[src/rtl/mem_pkg.sv]
// Shared definitions for the unified-memory port arbiter: load/store size
// codes, the arbiter state encoding and the captured data-operand record.
package mem_pkg;

  // Load/store size codes as driven by the core controller.
  localparam logic [1:0] SZ_B = 2'b00;
  localparam logic [1:0] SZ_H = 2'b01;
  localparam logic [1:0] SZ_W = 2'b11;

  typedef enum logic [1:0] {
    ST_IDLE       = 2'b00,
    ST_FETCH_WAIT = 2'b01,
    ST_DATA_WAIT  = 2'b10
  } state_e;

  // Everything the WAIT cycle of a data access needs to finish the access
  // after the request inputs may have moved on.
  typedef struct packed {
    logic [1:0] addr_lo;
    logic [1:0] size;
    logic       zext;
    logic       load;
    logic       err;
  } data_op_t;

endpackage

[src/rtl/lane_align.sv]
// Byte-lane steering between the 32-bit memory word and the core: store
// byte enables, store data replication, load extraction with sign/zero
// extension, and detection of misaligned or illegal sizes.
module lane_align
  import mem_pkg::*;
(
  input  logic [1:0]  size_i,
  input  logic [1:0]  addr_lo_i,
  input  logic        unsigned_i,
  input  logic [31:0] wdata_i,
  input  logic [31:0] rdata_i,
  output logic [3:0]  be_o,
  output logic [31:0] wdata_o,
  output logic [31:0] rdata_o,
  output logic        misalign_o
);

  logic [31:0] rdata_shifted;

  // Bring the addressed byte/half down to bit 0 before extension.
  assign rdata_shifted = rdata_i >> {addr_lo_i, 3'b000};

  // Lane selection, replication and extension per access size.
  always_comb begin
    be_o       = 4'b0000;
    wdata_o    = 32'h0;
    rdata_o    = 32'h0;
    misalign_o = 1'b0;
    case (size_i)
      SZ_B: begin
        be_o    = 4'b0001 << addr_lo_i;
        wdata_o = {4{wdata_i[7:0]}};
        rdata_o = unsigned_i ? {24'h0, rdata_shifted[7:0]}
                             : {{24{rdata_shifted[7]}}, rdata_shifted[7:0]};
      end
      SZ_H: begin
        be_o       = 4'b0011 << {addr_lo_i[1], 1'b0};
        wdata_o    = {2{wdata_i[15:0]}};
        rdata_o    = unsigned_i ? {16'h0, rdata_shifted[15:0]}
                                : {{16{rdata_shifted[15]}}, rdata_shifted[15:0]};
        misalign_o = addr_lo_i[0];
      end
      SZ_W: begin
        be_o       = 4'b1111;
        wdata_o    = wdata_i;
        rdata_o    = rdata_i;
        misalign_o = |addr_lo_i;
      end
      default: begin
        // Size code 10 is not a legal access; it is reported as an error.
        misalign_o = 1'b1;
      end
    endcase
  end

endmodule

[src/rtl/mem_port_arbiter.sv]
// Arbiter sharing one single-port synchronous memory between instruction
// fetch and the load/store path. Each access takes exactly two cycles: the
// request cycle (memory enabled combinationally from the request) and a WAIT
// cycle in which the memory's registered read data is returned.
module mem_port_arbiter
  import mem_pkg::*;
#(
  parameter int AW     = 32,
  parameter int MEM_AW = 12
) (
  input  logic              clk,
  input  logic              rstn,
  input  logic              if_req,
  input  logic [AW-1:0]     if_addr,
  output logic [31:0]       if_rdata,
  output logic              if_valid,
  input  logic              d_rd,
  input  logic              d_wr,
  input  logic [1:0]        d_size,
  input  logic              d_unsigned,
  input  logic [AW-1:0]     d_addr,
  input  logic [31:0]       d_wdata,
  output logic [31:0]       d_rdata,
  output logic              d_done,
  output logic              d_err,
  output logic              stall,
  output logic              mem_en,
  output logic              mem_we,
  output logic [3:0]        mem_be,
  output logic [MEM_AW-1:0] mem_addr,
  output logic [31:0]       mem_wdata,
  input  logic [31:0]       mem_rdata
);

  state_e   state_q, state_d;
  data_op_t op_q, op_d;

  logic [1:0]  la_size;
  logic [1:0]  la_addr_lo;
  logic        la_unsigned;
  logic [3:0]  la_be;
  logic [31:0] la_wdata;
  logic [31:0] la_rdata;
  logic        la_misalign;
  logic        req_err;
  logic        unused_addr_bits;

  // Byte address bits outside the memory's word range carry no meaning here.
  assign unused_addr_bits = ^{if_addr[AW-1:MEM_AW+2], if_addr[1:0],
                              d_addr[AW-1:MEM_AW+2]};

  // The single lane aligner serves the live request in IDLE and the captured
  // operands during the data WAIT cycle; the two uses never overlap.
  assign la_size     = (state_q == ST_DATA_WAIT) ? op_q.size    : d_size;
  assign la_addr_lo  = (state_q == ST_DATA_WAIT) ? op_q.addr_lo : d_addr[1:0];
  assign la_unsigned = (state_q == ST_DATA_WAIT) ? op_q.zext    : d_unsigned;

  lane_align u_lane_align (
    .size_i     (la_size),
    .addr_lo_i  (la_addr_lo),
    .unsigned_i (la_unsigned),
    .wdata_i    (d_wdata),
    .rdata_i    (mem_rdata),
    .be_o       (la_be),
    .wdata_o    (la_wdata),
    .rdata_o    (la_rdata),
    .misalign_o (la_misalign)
  );

  // Simultaneous load and store is treated as a faulting store.
  assign req_err = la_misalign | (d_rd & d_wr);

  // State and captured data operands; reset aborts any access in flight.
  always_ff @(posedge clk or negedge rstn) begin
    if (!rstn) begin
      state_q <= ST_IDLE;
      op_q    <= '0;
    end else begin
      state_q <= state_d;
      op_q    <= op_d;
    end
  end

  // Arbitration, memory drive and completion signalling.
  always_comb begin
    state_d   = state_q;
    op_d      = op_q;
    mem_en    = 1'b0;
    mem_we    = 1'b0;
    mem_be    = 4'b0000;
    mem_addr  = '0;
    mem_wdata = 32'h0;
    if_valid  = 1'b0;
    if_rdata  = 32'h0;
    d_done    = 1'b0;
    d_err     = 1'b0;
    d_rdata   = 32'h0;

    case (state_q)
      ST_IDLE: begin
        // Data wins: it belongs to the instruction already executing.
        if (d_rd || d_wr) begin
          op_d.addr_lo = d_addr[1:0];
          op_d.size    = d_size;
          op_d.zext    = d_unsigned;
          op_d.load    = d_rd & ~d_wr;
          op_d.err     = req_err;
          if (!req_err) begin
            mem_en    = 1'b1;
            mem_we    = d_wr;
            mem_be    = la_be;
            mem_addr  = d_addr[MEM_AW+1:2];
            mem_wdata = d_wr ? la_wdata : 32'h0;
          end
          state_d = ST_DATA_WAIT;
        end else if (if_req) begin
          mem_en   = 1'b1;
          mem_addr = if_addr[MEM_AW+1:2];
          state_d  = ST_FETCH_WAIT;
        end
      end

      ST_FETCH_WAIT: begin
        if_valid = 1'b1;
        if_rdata = mem_rdata;
        state_d  = ST_IDLE;
      end

      ST_DATA_WAIT: begin
        // Faulting accesses never touched memory and return zero.
        d_done  = 1'b1;
        d_err   = op_q.err;
        d_rdata = (op_q.load && !op_q.err) ? la_rdata : 32'h0;
        state_d = ST_IDLE;
      end

      default: begin
        state_d = ST_IDLE;
      end
    endcase

    // Memory controls in IDLE follow the request inputs directly, so they
    // must be forced quiet while reset is asserted.
    if (!rstn) begin
      mem_en    = 1'b0;
      mem_we    = 1'b0;
      mem_be    = 4'b0000;
      mem_addr  = '0;
      mem_wdata = 32'h0;
    end
  end

  // Stall any requester whose held request is not completing this cycle.
  assign stall = rstn & (d_rd | d_wr | if_req) & ~(d_done | if_valid);

endmodule
[config.mk]
export PLATFORM = asap7
export DESIGN_NAME = mem_port_arbiter
export DESIGN_NICKNAME = d
export VERILOG_FILES = /design/src/rtl/mem_pkg.sv /design/src/rtl/lane_align.sv /design/src/rtl/mem_port_arbiter.sv
export SDC_FILE = /design/constraint.sdc
export NUM_CORES = 1
export LEC_CHECK = 0
export ABC_CLOCK_PERIOD_IN_PS = 410
export BUFFER_PORTS_ARGS = -buffer_cell BUFx4_ASAP7_75t_R
export CAP_MARGIN = 15
export CORE_MARGIN = 1
export CORE_UTILIZATION = 42
export CORNER = TC
export CTS_BUF_LIST = BUFx8_ASAP7_75t_R
export DETAILED_ROUTE_END_ITERATION = 10
export PLACE_DENSITY = 0.95
export RECOVER_POWER = 50
export SYNTH_ARGS = -nofsm -noshare
export SYNTH_HDL_FRONTEND = slang
export SYNTH_SLANG_ARGS = --single-unit
[constraint.sdc]
# times in ps, capacitances in fF
create_clock -name clk -period 410 [get_ports clk]
set_clock_uncertainty 20 [all_clocks]
set_input_delay 61.5 -clock clk [delete_from_list [all_inputs] [get_ports clk]]
set_output_delay 61.5 -clock clk [all_outputs]
set_load 5 [all_outputs]
[asap7_excerpts/config.mk]
# Excerpt of asap7/config.mk
# The design's config.mk overrides what is set with ?=.
export DONT_USE_CELLS          = *x1p*_ASAP7* *xp*_ASAP7*
export DONT_USE_CELLS          += SDF* ICG*
export IO_PLACER_H             ?= M4
export IO_PLACER_V             ?= M5
export PLACE_DENSITY ?= 0.60
export MIN_ROUTING_LAYER       ?= M2
export MIN_CLK_ROUTING_LAYER   ?= M4
export MAX_ROUTING_LAYER       ?= M7
[asap7_excerpts/tech.lef]
# Excerpt of asap7/lef/asap7_tech_1x_201209.lef
LAYER M2
  TYPE ROUTING ;
  DIRECTION HORIZONTAL ;
  WIDTH 0.018 ;
  PITCH 0.045 0.036 ;
END M2
LAYER M3
  TYPE ROUTING ;
  DIRECTION VERTICAL ;
  PITCH 0.036 ;
  WIDTH 0.018 ;
END M3
LAYER M4
  TYPE ROUTING ;
  DIRECTION HORIZONTAL ;
  PITCH 0.048 ;
  WIDTH 0.024 ;
END M4
LAYER M5
  TYPE ROUTING ;
  DIRECTION VERTICAL ;
  PITCH 0.048 ;
  WIDTH 0.024 ;
END M5
LAYER M6
  TYPE ROUTING ;
  DIRECTION HORIZONTAL ;
  PITCH 0.064 ;
  WIDTH 0.032 ;
END M6
LAYER M7
  TYPE ROUTING ;
  DIRECTION VERTICAL ;
  PITCH 0.064 ;
  WIDTH 0.032 ;
  TYPE ROUTING ;
  DIRECTION VERTICAL ;
END M7
# Excerpt of asap7/lef/asap7sc7p5t_28_R_1x_220121a.lef
SITE asap7sc7p5t
  CLASS CORE ;
  SIZE 0.054 BY 0.270 ;
END asap7sc7p5t
[asap7_excerpts/setRC.tcl]
# Excerpt of asap7/setRC.tcl
# Resistance in kohm and capacitance in fF, per um of wire. Final timing uses extracted values instead.
set_layer_rc -layer M2 -resistance 4.62311E-02 -capacitance 1.84542E-01
set_layer_rc -layer M3 -resistance 3.63251E-02 -capacitance 1.53955E-01
set_layer_rc -layer M4 -resistance 2.03083E-02 -capacitance 1.89434E-01
set_layer_rc -layer M5 -resistance 1.93005E-02 -capacitance 1.71593E-01
set_layer_rc -layer M6 -resistance 1.18619E-02 -capacitance 1.76146E-01
set_layer_rc -layer M7 -resistance 1.25311E-02 -capacitance 1.47030E-01
set_wire_rc -signal -resistance 3.23151E-02 -capacitance 1.73323E-01
set_wire_rc -clock -resistance 5.13971E-02 -capacitance 1.44549E-01
[asap7_excerpts/cells.lib]
/* Excerpt of the cell library that the flow read, with its values unchanged. Cells: for some kinds
   of gate, the type with the most instances after synthesis (run 1). Some cells of the worst setup
   path after layout (run 1) are included. Some of that path's arcs have their delay table, with
   only the index points near the path's slews and loads. Where several tables fit an arc's edges,
   the slowest sets its delay; tables that set no delay on this path are left out. All files have
   the units and conditions of the first. Other cells, attributes and tables are omitted. */
/* asap7/lib/NLDM/asap7sc7p5t_AO_RVT_TT_nldm_211120.lib.gz */
library (asap7sc7p5t_AO_RVT_TT_nldm_211120) {
  delay_model : table_lookup;
  capacitive_load_unit (1,ff);
  leakage_power_unit : "1pW";
  time_unit : "1ps";
  voltage_unit : "1V";
  nom_temperature : 25;
  nom_voltage : 0.7;
  operating_conditions (PVT_0P7V_25C) {
    process : 1;
    temperature : 25;
    voltage : 0.7;
  }
  cell (AO21x1_ASAP7_75t_R) {
    area : 0.08748;
    leakage_power () {
      value : 121.333;
    }
    pin (Y) {
      direction : output;
      function : "(A1 * A2) + (B)";
      max_capacitance : 46.08;
    }
    pin (A1) {
      direction : input;
      capacitance : 0.556025;
    }
    pin (A2) {
      direction : input;
      capacitance : 0.57002;
    }
    pin (B) {
      direction : input;
      capacitance : 0.570737;
    }
  }
}
/* asap7/lib/NLDM/asap7sc7p5t_INVBUF_RVT_TT_nldm_220122.lib.gz */
library (asap7sc7p5t_INVBUF_RVT_TT_nldm_211120) {
  lu_table_template (delay_template_7x7_x1) {
    variable_1 : input_net_transition;
    variable_2 : total_output_net_capacitance;
  }
  cell (BUFx6f_ASAP7_75t_R) {
    area : 0.1458;
    pin (Y) {
      direction : output;
      function : "A";
      max_capacitance : 184.32;
      timing () {
        related_pin : "A";
        timing_sense : positive_unate;
        timing_type : combinational;
        cell_fall (delay_template_7x7_x1) {
          index_1 ("5, 10, 20, 40");
          index_2 ("2.88, 5.76, 11.52, 23.04");
          values ( \
            "15.8558, 18.1043, 21.8641, 28.5753", \
            "17.6858, 19.9362, 23.7036, 30.4251", \
            "21.2604, 23.4789, 27.2467, 33.9522", \
            "27.2737, 29.6023, 33.501, 40.2615" \
          );
        }
      }
    }
    pin (A) {
      direction : input;
      capacitance : 1.20287;
    }
  }
  cell (INVx2_ASAP7_75t_R) {
    area : 0.05832;
    pin (Y) {
      direction : output;
      function : "!A";
      max_capacitance : 92.16;
      timing () {
        related_pin : "A";
        timing_sense : negative_unate;
        timing_type : combinational;
        cell_fall (delay_template_7x7_x1) {
          index_1 ("40, 80");
          index_2 ("2.88, 5.76");
          values ( \
            "17.2747, 24.2315", \
            "22.9061, 32.6405" \
          );
        }
      }
    }
    pin (A) {
      direction : input;
      capacitance : 1.19281;
    }
  }
}
/* asap7/lib/NLDM/asap7sc7p5t_OA_RVT_TT_nldm_211120.lib.gz */
library (asap7sc7p5t_OA_RVT_TT_nldm_211120) {
  lu_table_template (delay_template_7x7_x1) {
    variable_1 : input_net_transition;
    variable_2 : total_output_net_capacitance;
  }
  cell (OA211x2_ASAP7_75t_R) {
    area : 0.11664;
    pin (Y) {
      direction : output;
      function : "(A1 * B * C) + (A2 * B * C)";
      max_capacitance : 92.16;
      timing () {
        related_pin : "C";
        timing_sense : positive_unate;
        timing_type : combinational;
        when : "(A1 * A2 * B)";
        cell_fall (delay_template_7x7_x1) {
          index_1 ("10, 20, 40");
          index_2 ("1.44, 2.88");
          values ( \
            "38.6479, 42.7264", \
            "42.104, 46.1781", \
            "49.774, 53.8421" \
          );
        }
      }
    }
    pin (A1) {
      direction : input;
      capacitance : 0.488092;
    }
    pin (A2) {
      direction : input;
      capacitance : 0.516908;
    }
    pin (B) {
      direction : input;
      capacitance : 0.393812;
    }
    pin (C) {
      direction : input;
      capacitance : 0.404454;
    }
  }
  cell (OA21x2_ASAP7_75t_R) {
    area : 0.10206;
    leakage_power () {
      value : 177.822;
    }
    pin (Y) {
      direction : output;
      function : "(A1 * B) + (A2 * B)";
      max_capacitance : 92.16;
    }
    pin (A1) {
      direction : input;
      capacitance : 0.554684;
    }
    pin (A2) {
      direction : input;
      capacitance : 0.584891;
    }
    pin (B) {
      direction : input;
      capacitance : 0.572654;
    }
  }
  cell (OA22x2_ASAP7_75t_R) {
    area : 0.1458;
    pin (Y) {
      direction : output;
      function : "(A1 * B1) + (A1 * B2) + (A2 * B1) + (A2 * B2)";
      max_capacitance : 92.16;
      timing () {
        related_pin : "B1";
        timing_sense : positive_unate;
        timing_type : combinational;
        when : "(A1 * !A2 * !B2)";
        cell_fall (delay_template_7x7_x1) {
          index_1 ("5, 10, 20, 40");
          index_2 ("2.88, 5.76");
          values ( \
            "29.742, 35.7247", \
            "31.08, 37.0628", \
            "33.6711, 39.6545", \
            "38.6724, 44.6746" \
          );
        }
      }
    }
    pin (A1) {
      direction : input;
      capacitance : 0.547235;
    }
    pin (A2) {
      direction : input;
      capacitance : 0.585863;
    }
    pin (B1) {
      direction : input;
      capacitance : 0.500152;
    }
    pin (B2) {
      direction : input;
      capacitance : 0.554659;
    }
  }
}
/* asap7/lib/NLDM/asap7sc7p5t_SEQ_RVT_TT_nldm_220123.lib */
library (asap7sc7p5t_SEQ_RVT_TT_nldm_220123) {
  lu_table_template (delay_template_7x7) {
    variable_1 : input_net_transition;
    variable_2 : total_output_net_capacitance;
  }
  cell (DFFASRHQNx1_ASAP7_75t_R) {
    area : 0.37908;
    pin (QN) {
      direction : output;
      function : "IQN";
      max_capacitance : 46.08;
      timing () {
        related_pin : "CLK";
        timing_sense : non_unate;
        timing_type : rising_edge;
        cell_rise (delay_template_7x7) {
          index_1 ("10, 20");
          index_2 ("2.88, 5.76, 11.52");
          values ( \
            "66.7304, 80.8384, 105.117", \
            "70.0939, 84.197, 108.496" \
          );
        }
      }
    }
    pin (CLK) {
      direction : input;
      capacitance : 0.462899;
    }
    pin (D) {
      direction : input;
      capacitance : 0.561679;
    }
    pin (RESETN) {
      direction : input;
      capacitance : 0.73979;
    }
    pin (SETN) {
      direction : input;
      capacitance : 1.07945;
    }
    ff (IQN,IQNN) {
      clear : "!SETN";
      clocked_on : "CLK";
      next_state : "!D";
      preset : "!RESETN";
    }
  }
}
/* asap7/lib/NLDM/asap7sc7p5t_SIMPLE_RVT_TT_nldm_211120.lib.gz */
library (asap7sc7p5t_SIMPLE_RVT_TT_nldm_211120) {
  lu_table_template (delay_template_7x7_x1) {
    variable_1 : input_net_transition;
    variable_2 : total_output_net_capacitance;
  }
  cell (AND2x2_ASAP7_75t_R) {
    area : 0.08748;
    leakage_power () {
      value : 149.786;
    }
    pin (Y) {
      direction : output;
      function : "(A * B)";
      max_capacitance : 92.16;
    }
    pin (A) {
      direction : input;
      capacitance : 0.483326;
    }
    pin (B) {
      direction : input;
      capacitance : 0.526322;
    }
  }
  cell (AND5x2_ASAP7_75t_R) {
    area : 0.2916;
    pin (Y) {
      direction : output;
      function : "(A * B * C * D * E)";
      max_capacitance : 368.64;
      timing () {
        related_pin : "A";
        timing_sense : positive_unate;
        timing_type : combinational;
        cell_fall (delay_template_7x7_x1) {
          index_1 ("10, 20");
          index_2 ("5.76, 11.52");
          values ( \
            "29.849, 39.5447", \
            "33.58, 43.291" \
          );
        }
      }
    }
    pin (A) {
      direction : input;
      capacitance : 0.997415;
    }
    pin (B) {
      direction : input;
      capacitance : 0.948971;
    }
    pin (C) {
      direction : input;
      capacitance : 0.977818;
    }
    pin (D) {
      direction : input;
      capacitance : 0.947618;
    }
    pin (E) {
      direction : input;
      capacitance : 0.934934;
    }
  }
  cell (OR3x1_ASAP7_75t_R) {
    area : 0.08748;
    pin (Y) {
      direction : output;
      function : "(A) + (B) + (C)";
      max_capacitance : 46.08;
      timing () {
        related_pin : "B";
        timing_sense : positive_unate;
        timing_type : combinational;
        cell_fall (delay_template_7x7_x1) {
          index_1 ("20, 40");
          index_2 ("1.44, 2.88");
          values ( \
            "34.5532, 40.4876", \
            "39.0772, 45.0603" \
          );
        }
      }
    }
    pin (A) {
      direction : input;
      capacitance : 0.591509;
    }
    pin (B) {
      direction : input;
      capacitance : 0.553062;
    }
    pin (C) {
      direction : input;
      capacitance : 0.553348;
    }
  }
}
Use of the excerpt's cells after synthesis (run 1)
Cells by type: AND2x2 (number 64, area of all instances 5.599 um2); OA21x2 (number 38, area of all instances 3.878 um2); AO21x1 (number 32, area of all instances 2.799 um2); DFFASRHQNx1 (number 9, area of all instances 3.412 um2); OA211x2 (number 6, area of all instances 0.700 um2); OR3x1 (number 5, area of all instances 0.437 um2); BUFx6f (number 2, area of all instances 0.292 um2); OA22x2 (number 2, area of all instances 0.292 um2); AND5x2 (number 1, area of all instances 0.292 um2); INVx2 (number 1, area of all instances 0.058 um2); other types (27) (number 195, area of all instances 19.362 um2); all cells (number 355, area of all instances 37.121 um2).

Cell delays on the worst setup path of the routed design (run 1)
Loads are pin plus wire capacitance. Wire resistance can move a delay away from a plain table lookup.

Path type: register to output. Clock arrival at the launching flip-flop: 41.6 ps.

Arc by arc: DFFASRHQNx1 (arc CLK -> QN, edges rise -> rise, input wire delay 0.0 ps, input transition 10.8 ps, fanout 3, load capacitance 3.89 fF, arc delay 71.8 ps); INVx2 (arc A -> Y, edges rise -> fall, input wire delay 0.2 ps, input transition 49.0 ps, fanout 5, load capacitance 4.00 fF, arc delay 21.1 ps); OR3x1 (arc B -> Y, edges fall -> fall, input wire delay 0.8 ps, input transition 26.1 ps, fanout 3, load capacitance 2.78 fF, arc delay 41.2 ps); OA211x2 (arc C -> Y, edges fall -> fall, input wire delay 0.6 ps, input transition 26.5 ps, fanout 1, load capacitance 0.76 fF, arc delay 42.7 ps); OA22x2 (arc B1 -> Y, edges fall -> fall, input wire delay 0.1 ps, input transition 13.0 ps, fanout 4, load capacitance 3.39 fF, arc delay 32.8 ps); AND5x2 (arc A -> Y, edges fall -> fall, input wire delay 0.5 ps, input transition 19.1 ps, fanout 5, load capacitance 7.52 fF, arc delay 35.3 ps); BUFx6f (arc A -> Y, edges fall -> fall, input wire delay 1.3 ps, input transition 33.6 ps, fanout 8, load capacitance 7.40 fF, arc delay 27.9 ps); AND2x2 (arc A -> Y, edges fall -> fall, input wire delay 2.1 ps, input transition 16.3 ps, fanout 1, load capacitance 1.48 fF, arc delay 24.1 ps); BUFx6f (arc A -> Y, edges fall -> fall, input wire delay 0.2 ps, input transition 10.2 ps, fanout 1, load capacitance 5.17 fF, arc delay 19.3 ps).

Data arrival time: 363.9 ps. Required time: 328.5 ps. Slack: -35.4 ps.

==> results of run 1 <==
## sequential cells by signal, summed over array words and instances, names as in the netlist
signal and count:
op_q 7, state_q 2
## worst register-to-register path, stage delays in order (launching register included)
cell	delay, ps
DFFASRHQNx1	72
INVx2	21
OR3x1	42
OA211x2	43
OA22x2	33
OA211x2	40
AOI21x1	14
## per-layer routing
metal	GRT usage, %	wire length (µm)	up-vias
M6	0	0	0
M2	29.4	508	2645
M7	0	0	-
M3	29.2	862	552
M4	2.89	192	160
M1	-	-	1812
M5	6.93	133	0
## metrics by stage
step | cells | instance area, µm² | hold slack [ps]
2_1_floorplan | 363 | 37.5 | 20.3
3_3_place_gp | 636 | 60.9 | 43.3
3_5_place_dp | 636 | 60.9 | 43.7
4_1_cts | 655 | 67.6 | 1.40
5_1_grt | 667 | 69.4 | 2.11
6_report | 667 | 69.4 | 2.19
## logic make-up after synthesis
group	count (synthesis)	share of synthesized area [%]
AND/OR/NAND/NOR	151	36.7
AO/OA/AOI/OAI	140	43.0
buffers and inverters	53	10.5
flip-flops	9	9.19
XOR/XNOR	1	0.432
other	1	0.118
## worst paths after layout
check                                            start                      to  slack (ps)  cells past startpoint
worst max-delay path            state_q[0]$_DFFE_PN0P_           mem_wdata[19]         -35                      8
min in group clk                                if_req  state_q[0]$_DFFE_PN0P_          27                      2
worst max register to register  state_q[0]$_DFFE_PN0P_     op_q[0]$_DFFE_PN0P_         107                      6
max in group asynchronous                         rstn     op_q[6]$_DFFE_PN0P_         356                      1
worst min-delay path                              rstn     op_q[1]$_DFFE_PN0P_           2                      1
worst min register to register     op_q[0]$_DFFE_PN0P_     op_q[0]$_DFFE_PN0P_          44                      1
## power breakdown
part	total (µW)	internal (µW)	switching [µW]
combinational	284	147	137
sequential	34.5	29.5	4.94
clock	35.2	25.1	10.1
## cell type report
type	instances	area, µm²
inverter	18	0.904
timing repair buffer	262	30.6
multi-input combinational	296	31.5
sequential	9	3.41
clock inverter	1	0.0437
timing repair inverter	1	0.0583
fill	339	16.4
tap	68	1.98
clock buffer	3	0.525
tie	9	0.394
## layout by cell type (no fill, tap or decap), drive strengths merged, types with 9 or more instances in the layout
cell type / instances
BUF: 265
AND2: 66
AND3: 55
AO21: 42
OA21: 38
AO32: 20
INV: 20
AO22: 16
DFFASRHQN: 9
TIEHI: 9
## what timing repair did
item | 4_1_cts | 5_1_grt
resized for setup | 180 | 29
pin swaps | 14 | 19
setup buffers | 9 | 8
endpoints found under the setup margin | 82 | 82
gates cloned | 6 | 4
==> qor.txt, run 1 <==
Ys async rst share: 100%
IO Port Bufs: 215
Maximum achievable frequency: 2250 MHz
Vias: 5,169
Core Area: 85.8 µm²
CP arrival: 364 ps
H-tree depth: 1
Die area: 130 µm²
GRT Overall Usage: 14.1%
Synthesized instance count: 355
Nets: 736
Outcome: complete, but fails checks
Number of DRC markers in iteration 0: 136
Top cell type's share of synthesized area: 15.1%
Hold Buf Count CTS: 0
Final Hold Vio Count: 0
Final WS setup: -35.4 ps
Wire length of the first global-routing pass: 2440 µm
Clock sink total: 9
Final core utilization: 80.9%
Io pins: 254
DR vias/cell: 7.75
Crit path largest cell delay: 72 ps
Req. time, crit path: 329 ps
DR WL/cell: 2.54 µm
Yosys warns: 1
Number of global-route vias before repair: 4,598
Top FF cell, synth: DFFASRHQNx1
Max-cap viol count: 0
Area growth syn-to-layout: 87.0%
Final Slew Violations: 0
HP Class: input pin to async pin
Place WS: 5.09 ps
Total power: 354 µW
Crit end category: primary output
Largest net degree at the start of global routing: 29
Failing checks: negative setup slack
Crit path max fanout: 8
GP Congestion: 0.555
DRC errors left: 0
Cell variety after synth: 37
Post-DP HPWL: 1190 µm
Antenna diode count: 0
Syn Std Cell Area: 37.1 µm²
Clock transition at path regs: 11 ps
Critical path class: flop to primary output
Minimum clock period after layout: 445 ps
GRT overflow: 0
Buf/Inv on CP: 3
RSZ-0062 raised after global routing: true
CP max-delay cell: DFFASRHQNx1
First-pass DRT Iterations: 4
Worst-margin pin slew: 72.5 ps
FF+latch count, synth: 9
Die Height: 11.4 µm
Sequential share of the synthesized area: 9.19%
Slew headroom: 77.4%
Setup TNS: -2146 ps
Most used cell, CP: BUFx6f
DIE WIDTH: 11.4 µm
Fraction of layout cells with a size suffix above 1: 69.6%
CP Cell Sequence: INVx2 -> OR3x1 -> OA211x2 -> OA22x2 -> AND5x2 -> BUFx6f -> AND2x2 -> BUFx6f
CTS Root Buffer Type: BUFx8
Leak: 0.0948 µW
Area leader, netlist: AND2x2
Routed Antenna Nets: 0
Fin crit share: 109%
Routed WL: 1700 µm
Most common cell in the synthesized netlist: AND2x2
CTS tree: done
CTS Buf Count: 3
Leading cell types by count after synthesis: AND2x2, AND3x1, OA21x2
CTS max path bufs: 2
Synth area leaders: AND2x2, AND3x1, OA21x2
Critical path's top delay family: simple AND/OR/NAND/NOR gates
Startpoint Class: flop
Starting density of the core: 43.3%
Setup violators final: 82
# rows: 34
PwrDens: 5100 mW/mm²
Worst-Skew Late Latency: 42 ps
Syn Area/Cell: 0.105 µm²
Peak VDD IR: 1.75 mV
No activity file was read; power rests on OpenSTA's default activity.
==> run 2, diff against run 1 <==
CORE_UTILIZATION = 44   (was 42)
SLEW_MARGIN = 20   (was default)
SYNTH_HIERARCHICAL = 1   (was default)
SYNTH_MINIMUM_KEEP_SIZE = 0   (was default)
==> run 2 against run 1 <==
  * Flip-flop and latch count did not move
  * Sequential power is 4% lower
  * First-iteration DRC count grew 4.4%
  * Hold slack improved by 0.31 ps
  * Maximum frequency down 9.1%
  * Via count grew 5.7%
  * Wire length up 12%
  * Synthesized area increased by 19%
  * Power up 38%
  * Cell area increased by 17%
  * The run still ends with negative setup slack unresolved
==> qor.txt, run 2 <==
Outcome: complete, but fails checks
Failing checks: negative setup slack
Worst-Skew Late Latency: 42 ps
Slew headroom: 49.2%
Crit end category: primary output
Fillers: 380
Area growth syn-to-layout: 83.1%
Worst-margin pin slew: 162 ps
Io pins: 254
Max-cap viol count: 0
Antenna diode count: 0
Setup violators final: 82
HP Class: input pin to async pin
Top Registers: op_q (7), state_q (2)
Top FF cell, synth: DFFASRHQNx1
CTS Buf Count: 3
Leading cell types by count after synthesis: AND2x2, AND3x1, AO21x1
GRT Overall Usage: 14.2%
Fin crit share: 120%
FF+latch count, synth: 9
Leak: 0.107 µW
Syn Std Cell Area: 44.2 µm²
CP arrival: 409 ps
Finished Layout Cells: 745
DR WL/cell: 2.56 µm
Starting density of the core: 45.6%
Startpoint Class: flop
First-pass DRT Iterations: 4
PwrDens: 6010 mW/mm²
DR vias/cell: 7.33
Nets: 810
Cells on worst reg2reg path: 10
IO Port Bufs: 215
M2 WL: 559 µm
Clock transition at path regs: 10 ps
Crit path max fanout: 8
GP Congestion: 0.560
Largest Register: op_q
Syn Area/Cell: 0.107 µm²
DIE WIDTH: 12.0 µm
Hold Buf Count CTS: 0
Final WS setup: -80.2 ps
M4 WL: 227 µm
Top cell type's share of synthesized area: 18.0%
Clock sink total: 9
Largest net degree at the start of global routing: 40
Ys async rst share: 100%
Yosys warns: 33
Number of DRC markers in iteration 0: 142
Cell variety after synth: 37
H-tree depth: 1
# rows: 36
Area leader, netlist: AND2x2
Synthesized instance count: 414
Fraction of layout cells with a size suffix above 1: 68.4%
Die area: 145 µm²
DRC errors left: 0
Commonest non-fill, non-tap cell in the layout: BUFx4
Final Slew Violations: 0
Sequential share of the synthesized area: 7.71%
Vias: 5,464
Peak VDD IR: 2.14 mV
Most common cell in the synthesized netlist: AND2x2
Number of global-route vias before repair: 5,051
Post-placement cell count: 717
Most frequent cells in the layout: BUFx4, BUFx6f, AND3x1
CTS max path bufs: 2
Die Height: 12.0 µm
Wire length of the first global-routing pass: 2670 µm
Routed Antenna Nets: 0
Core Area: 97.1 µm²
CTS Root Buffer Type: BUFx8
Final core utilization: 83.4%
Synth area leaders: AND2x2, AND3x1, AO21x1
GRT overflow: 0
WL M3: 985 µm
RSZ-0062 raised after global routing: true
Area of the multi-input gates: 39.6 µm²
CTS tree: done
Post-DP HPWL: 1300 µm
Maximum achievable frequency: 2040 MHz
FF/Latch Area: 3.41 µm²
Final Hold Vio Count: 0
Minimum clock period after layout: 490 ps
Routed WL: 1910 µm
Max reg flops: 7
Req. time, crit path: 329 ps
Critical path class: flop to primary output
## run 2: cell types whose count changed after synthesis, moves of 12 or more
cell / delta
AND3x1: +12
NAND2x1: +15
AO32x1: -18
OA21x2: -13
AO21x1: +21
AND2x2: +27
## run 2: final cells by class
class,instances,share of cell area (%)
multi-input combinational,342,48.9
timing repair buffer,288,41.8
sequential,9,4.21
tap,72,2.59
inverter,21,1.26
clock buffer,3,0.648
tie,9,0.486
clock inverter,1,0.0540
## run 2: worst max-delay path: stages (launching register included)
cell,delay [ps]
DFFASRHQNx1,74
BUFx3,32
AND3x1,17
AO21x2,30
INVx2,12
BUFx3,20
AOI21x1,11
OR5x1,62
BUFx10,38
NAND3x2,23
AND2x4,21
BUFx6f,19
## run 2: kinds of logic after synthesis
| family | after synthesis | share of synthesized area [%] |
|---|---|---|
| DFF | 9 | 7.71 |
| AOI/OAI and AO/OA | 117 | 27.9 |
| xor gates and xnor gates | 1 | 0.363 |
| other | 1 | 0.0989 |
| and+or+nand+nor | 224 | 52.3 |
| buffers and inverters | 62 | 11.6 |
## run 2: path summary, 6_finish.rpt
path / slack, ps / to / start
setup / recovery: -80 / d_rdata[18] / state_q[0]$_DFFE_PN0P_
hold / removal: 2 / op_q[4]$_DFFE_PN0P_ / rstn
setup reg to reg: 67 / op_q[0]$_DFFE_PN0P_ / state_q[0]$_DFFE_PN0P_
hold reg to reg: 54 / op_q[1]$_DFFE_PN0P_ / op_q[1]$_DFFE_PN0P_
max in group asynchronous: 356 / op_q[0]$_DFFE_PN0P_ / rstn
min in group clk: 30 / op_q[4]$_DFFE_PN0P_ / d_size[1]
## run 2: metal layers
metal / vias up / track usage [%] / share of wire [%]
M1: 1936 / - / -
M2: 2805 / 27.6 / 29
M3: 569 / 32.0 / 52
M4: 154 / 3.45 / 12
M5: 0 / 5.39 / 7.2
M6: 0 / 0 / 0
M7: - / 0 / 0
## run 2: where the power goes
part	leakage, µW	internal, µW	switching (µW)	total, µW
clock network	0.000742	25.1	9.81	34.9
registers	0.00155	29.5	3.58	33.0
logic	0.105	218	200	419
total	0.107	273	214	487
## run 2: repair_timing
action	in CTS	in global routing
setup buffers	7	11
pin swaps	33	15
setup endpoints to repair	82	82
gates resized for setup	184	38
cloned	5	2
## run 2: through the flow
step           area [µm²]  setup WS (ps)  TNS (ps)  power (µW)  hold WS (ps)
2_1_floorplan        47.2          -26.8     -1175         293          20.3
3_3_place_gp         71.6          -34.3     -1586         376          45.4
3_5_place_dp         71.6          -41.0     -2095         382          45.8
4_1_cts              78.8          -70.5     -4768         458          1.37
5_1_grt              81.0          -86.9     -5725         499          2.82
6_report             81.0          -80.2     -4976         487          2.50
==> run 3, diff against run 2 <==
CORE_UTILIZATION = 35   (was 44)
PLACE_DENSITY = 0.82   (was 0.95)
==> run 3 against run 2 <==
  * The run still ends with negative setup slack unresolved
  * Maximum frequency rose by 2.6%
  * Sequential power is essentially flat
  * Global-route usage fell by 3.6 points
  * Critical endpoint is now mem_wdata[16]
==> qor.txt, run 3 (synthesized netlist as in run 2, its figures left out) <==
Vias: 4,985
Fillers: 609
Max reg flops: 7
HP Class: input pin to async pin
Die Height: 13.2 µm
Critical path origin: state_q[0]$_DFFE_PN0P_
Final Hold Vio Count: 0
Largest net degree at the start of global routing: 40
Setup TNS: -4638 ps
Area of the multi-input gates: 39.4 µm²
Starting density of the core: 35.7%
CTS Root Buffer Type: BUFx8
Max-cap viol count: 0
PwrDens: 5740 mW/mm²
H-tree depth: 1
Crit end category: primary output
DRC errors left: 0
Outcome: complete, but fails checks
Internal power: 257 µW
First-pass DRT Iterations: 4
GRT Overall Usage: 10.6%
Antenna diode count: 0
Io pins: 254
Post-placement cell count: 720
Wire length of the first global-routing pass: 2460 µm
CP arrival: 396 ps
Routed WL: 1580 µm
Final Slew Violations: 0
Startpoint Class: flop
Leak: 0.104 µW
Area growth syn-to-layout: 79.1%
Sequential Power Share: 7.3%
Largest Register: op_q
M4 WL: 151 µm
Placed cell area: 71.3 µm²
Worst-Skew Late Latency: 42 ps
Comb power frac: 85.1%
Maximum achievable frequency: 2090 MHz
R2R setup slack: 67 ps
RSZ-0062 raised after global routing: true
Routed Antenna Nets: 0
Number of DRC markers in iteration 0: 64
IO Port Bufs: 215
Total power: 455 µW
Worst Setup EP: mem_wdata[16]
M2 WL: 501 µm
GP Congestion: 0.586
Failing checks: negative setup slack
Setup violators final: 82
Minimum clock period after layout: 478 ps
Top Registers: op_q (7), state_q (2)
CTS Buf Count: 3
Core Area: 124 µm²
Final WS setup: -67.6 ps
FF/Latch Area: 3.41 µm²
Switching share of total power: 43.4%
Clock Power Share: 7.6%
Crit path max fanout: 8
Fraction of layout cells with a size suffix above 1: 66.1%
Die area: 175 µm²
Clock sink total: 9
Worst-margin pin slew: 112 ps
Slew headroom: 64.9%
Fin crit share: 116%
WL M3: 781 µm
CTS max path bufs: 2
Finished Layout Cells: 739
Number of global-route vias before repair: 4,918
Post-route design area: 79.2 µm²
Worst flop-to-flop path endpoint: op_q[0]$_DFFE_PN0P_
Cells on worst reg2reg path: 11
Commonest non-fill, non-tap cell in the layout: BUFx4
Peak VDD IR: 2.43 mV
Most frequent cells in the layout: BUFx4, BUFx6f, AND3x1
Req. time, crit path: 329 ps
DIE WIDTH: 13.2 µm
GRT overflow: 0
Hold Buf Count CTS: 0
DR WL/cell: 2.14 µm
Nets: 794
Switch Pwr: 198 µW
# rows: 41
CTS tree: done
DR vias/cell: 6.75
Post-DP HPWL: 1270 µm
Clock transition at path regs: 10 ps
Worst r2r src: state_q[0]$_DFFE_PN0P_
Critical path class: flop to primary output
## run 3: worst min path at each step
stage,startpoint,end,cells past startpoint
after floorplan,rstn,op_q[0]$_DFFE_PN0P_,0
after global placement,rstn,op_q[2]$_DFFE_PN0P_,1
after detailed placement,rstn,op_q[5]$_DFFE_PN0P_,1
after CTS,rstn,op_q[5]$_DFFE_PN0P_,1
after global routing,rstn,op_q[2]$_DFFE_PN0P_,1
final,rstn,op_q[4]$_DFFE_PN0P_,1
## run 3: per-stage QoR
stage	utilization, %	setup WS, ps	hold slack [ps]
6_report	64.0	-67.6	2.96
5_1_grt	64.0	-75.3	3.16
4_1_cts	63.8	-66.5	1.83
3_5_place_dp	57.6	-44.0	46.0
3_3_place_gp	57.6	-37.4	45.7
2_1_floorplan	-	-26.8	20.3
## run 3: worst max-delay path, stage by stage, from the launching register on
cell and delay [ps]:
DFFASRHQNx1 64, BUFx6f 26, NAND2x2 13, BUFx3 20
AO21x1 23, INVx1 14, OA21x2 24, AO21x2 30
NOR2x2 11, AND5x2 52, BUFx6f 32, AND2x4 21
BUFx6f 18
## run 3: layout make-up
class | count | share of cell area, %
clock inverters | 1 | 0.0552
repair buffers | 272 | 40.4
flip-flops and latches | 9 | 4.31
well taps | 82 | 3.02
multi-input cells | 342 | 49.8
clock buffers | 3 | 0.663
inverters | 21 | 1.25
tie cells | 9 | 0.497
## run 3: power groups by stage
stage | Sequential (µW) | Clock, µW | Combinational [µW]
2_1_floorplan | 33.7 | 0 | 260
3_3_place_gp | 33.4 | 0 | 338
3_5_place_dp | 33.5 | 0 | 342
4_1_cts | 33.0 | 34.9 | 384
5_1_grt | 33.4 | 35.9 | 402
6_report | 33.0 | 34.7 | 387
## run 3: repair_timing
| item | 4_1_cts | 5_1_grt |
|---|---|---|
| pin swaps | 55 | 33 |
| resized for setup | 196 | 2 |
| endpoints found under the setup margin | 82 | 82 |
| setup buffers | 8 | 3 |
| cloned | 4 | 0 |
## run 3: layer usage
layer	GRT usage (%)	part of all wire, %	vias up
M7	0	0	-
M1	-	-	1905
M2	21.2	32	2519
M6	0	0	0
M4	2.54	9.6	168
M5	4.99	9.1	0
M3	22.7	49	393
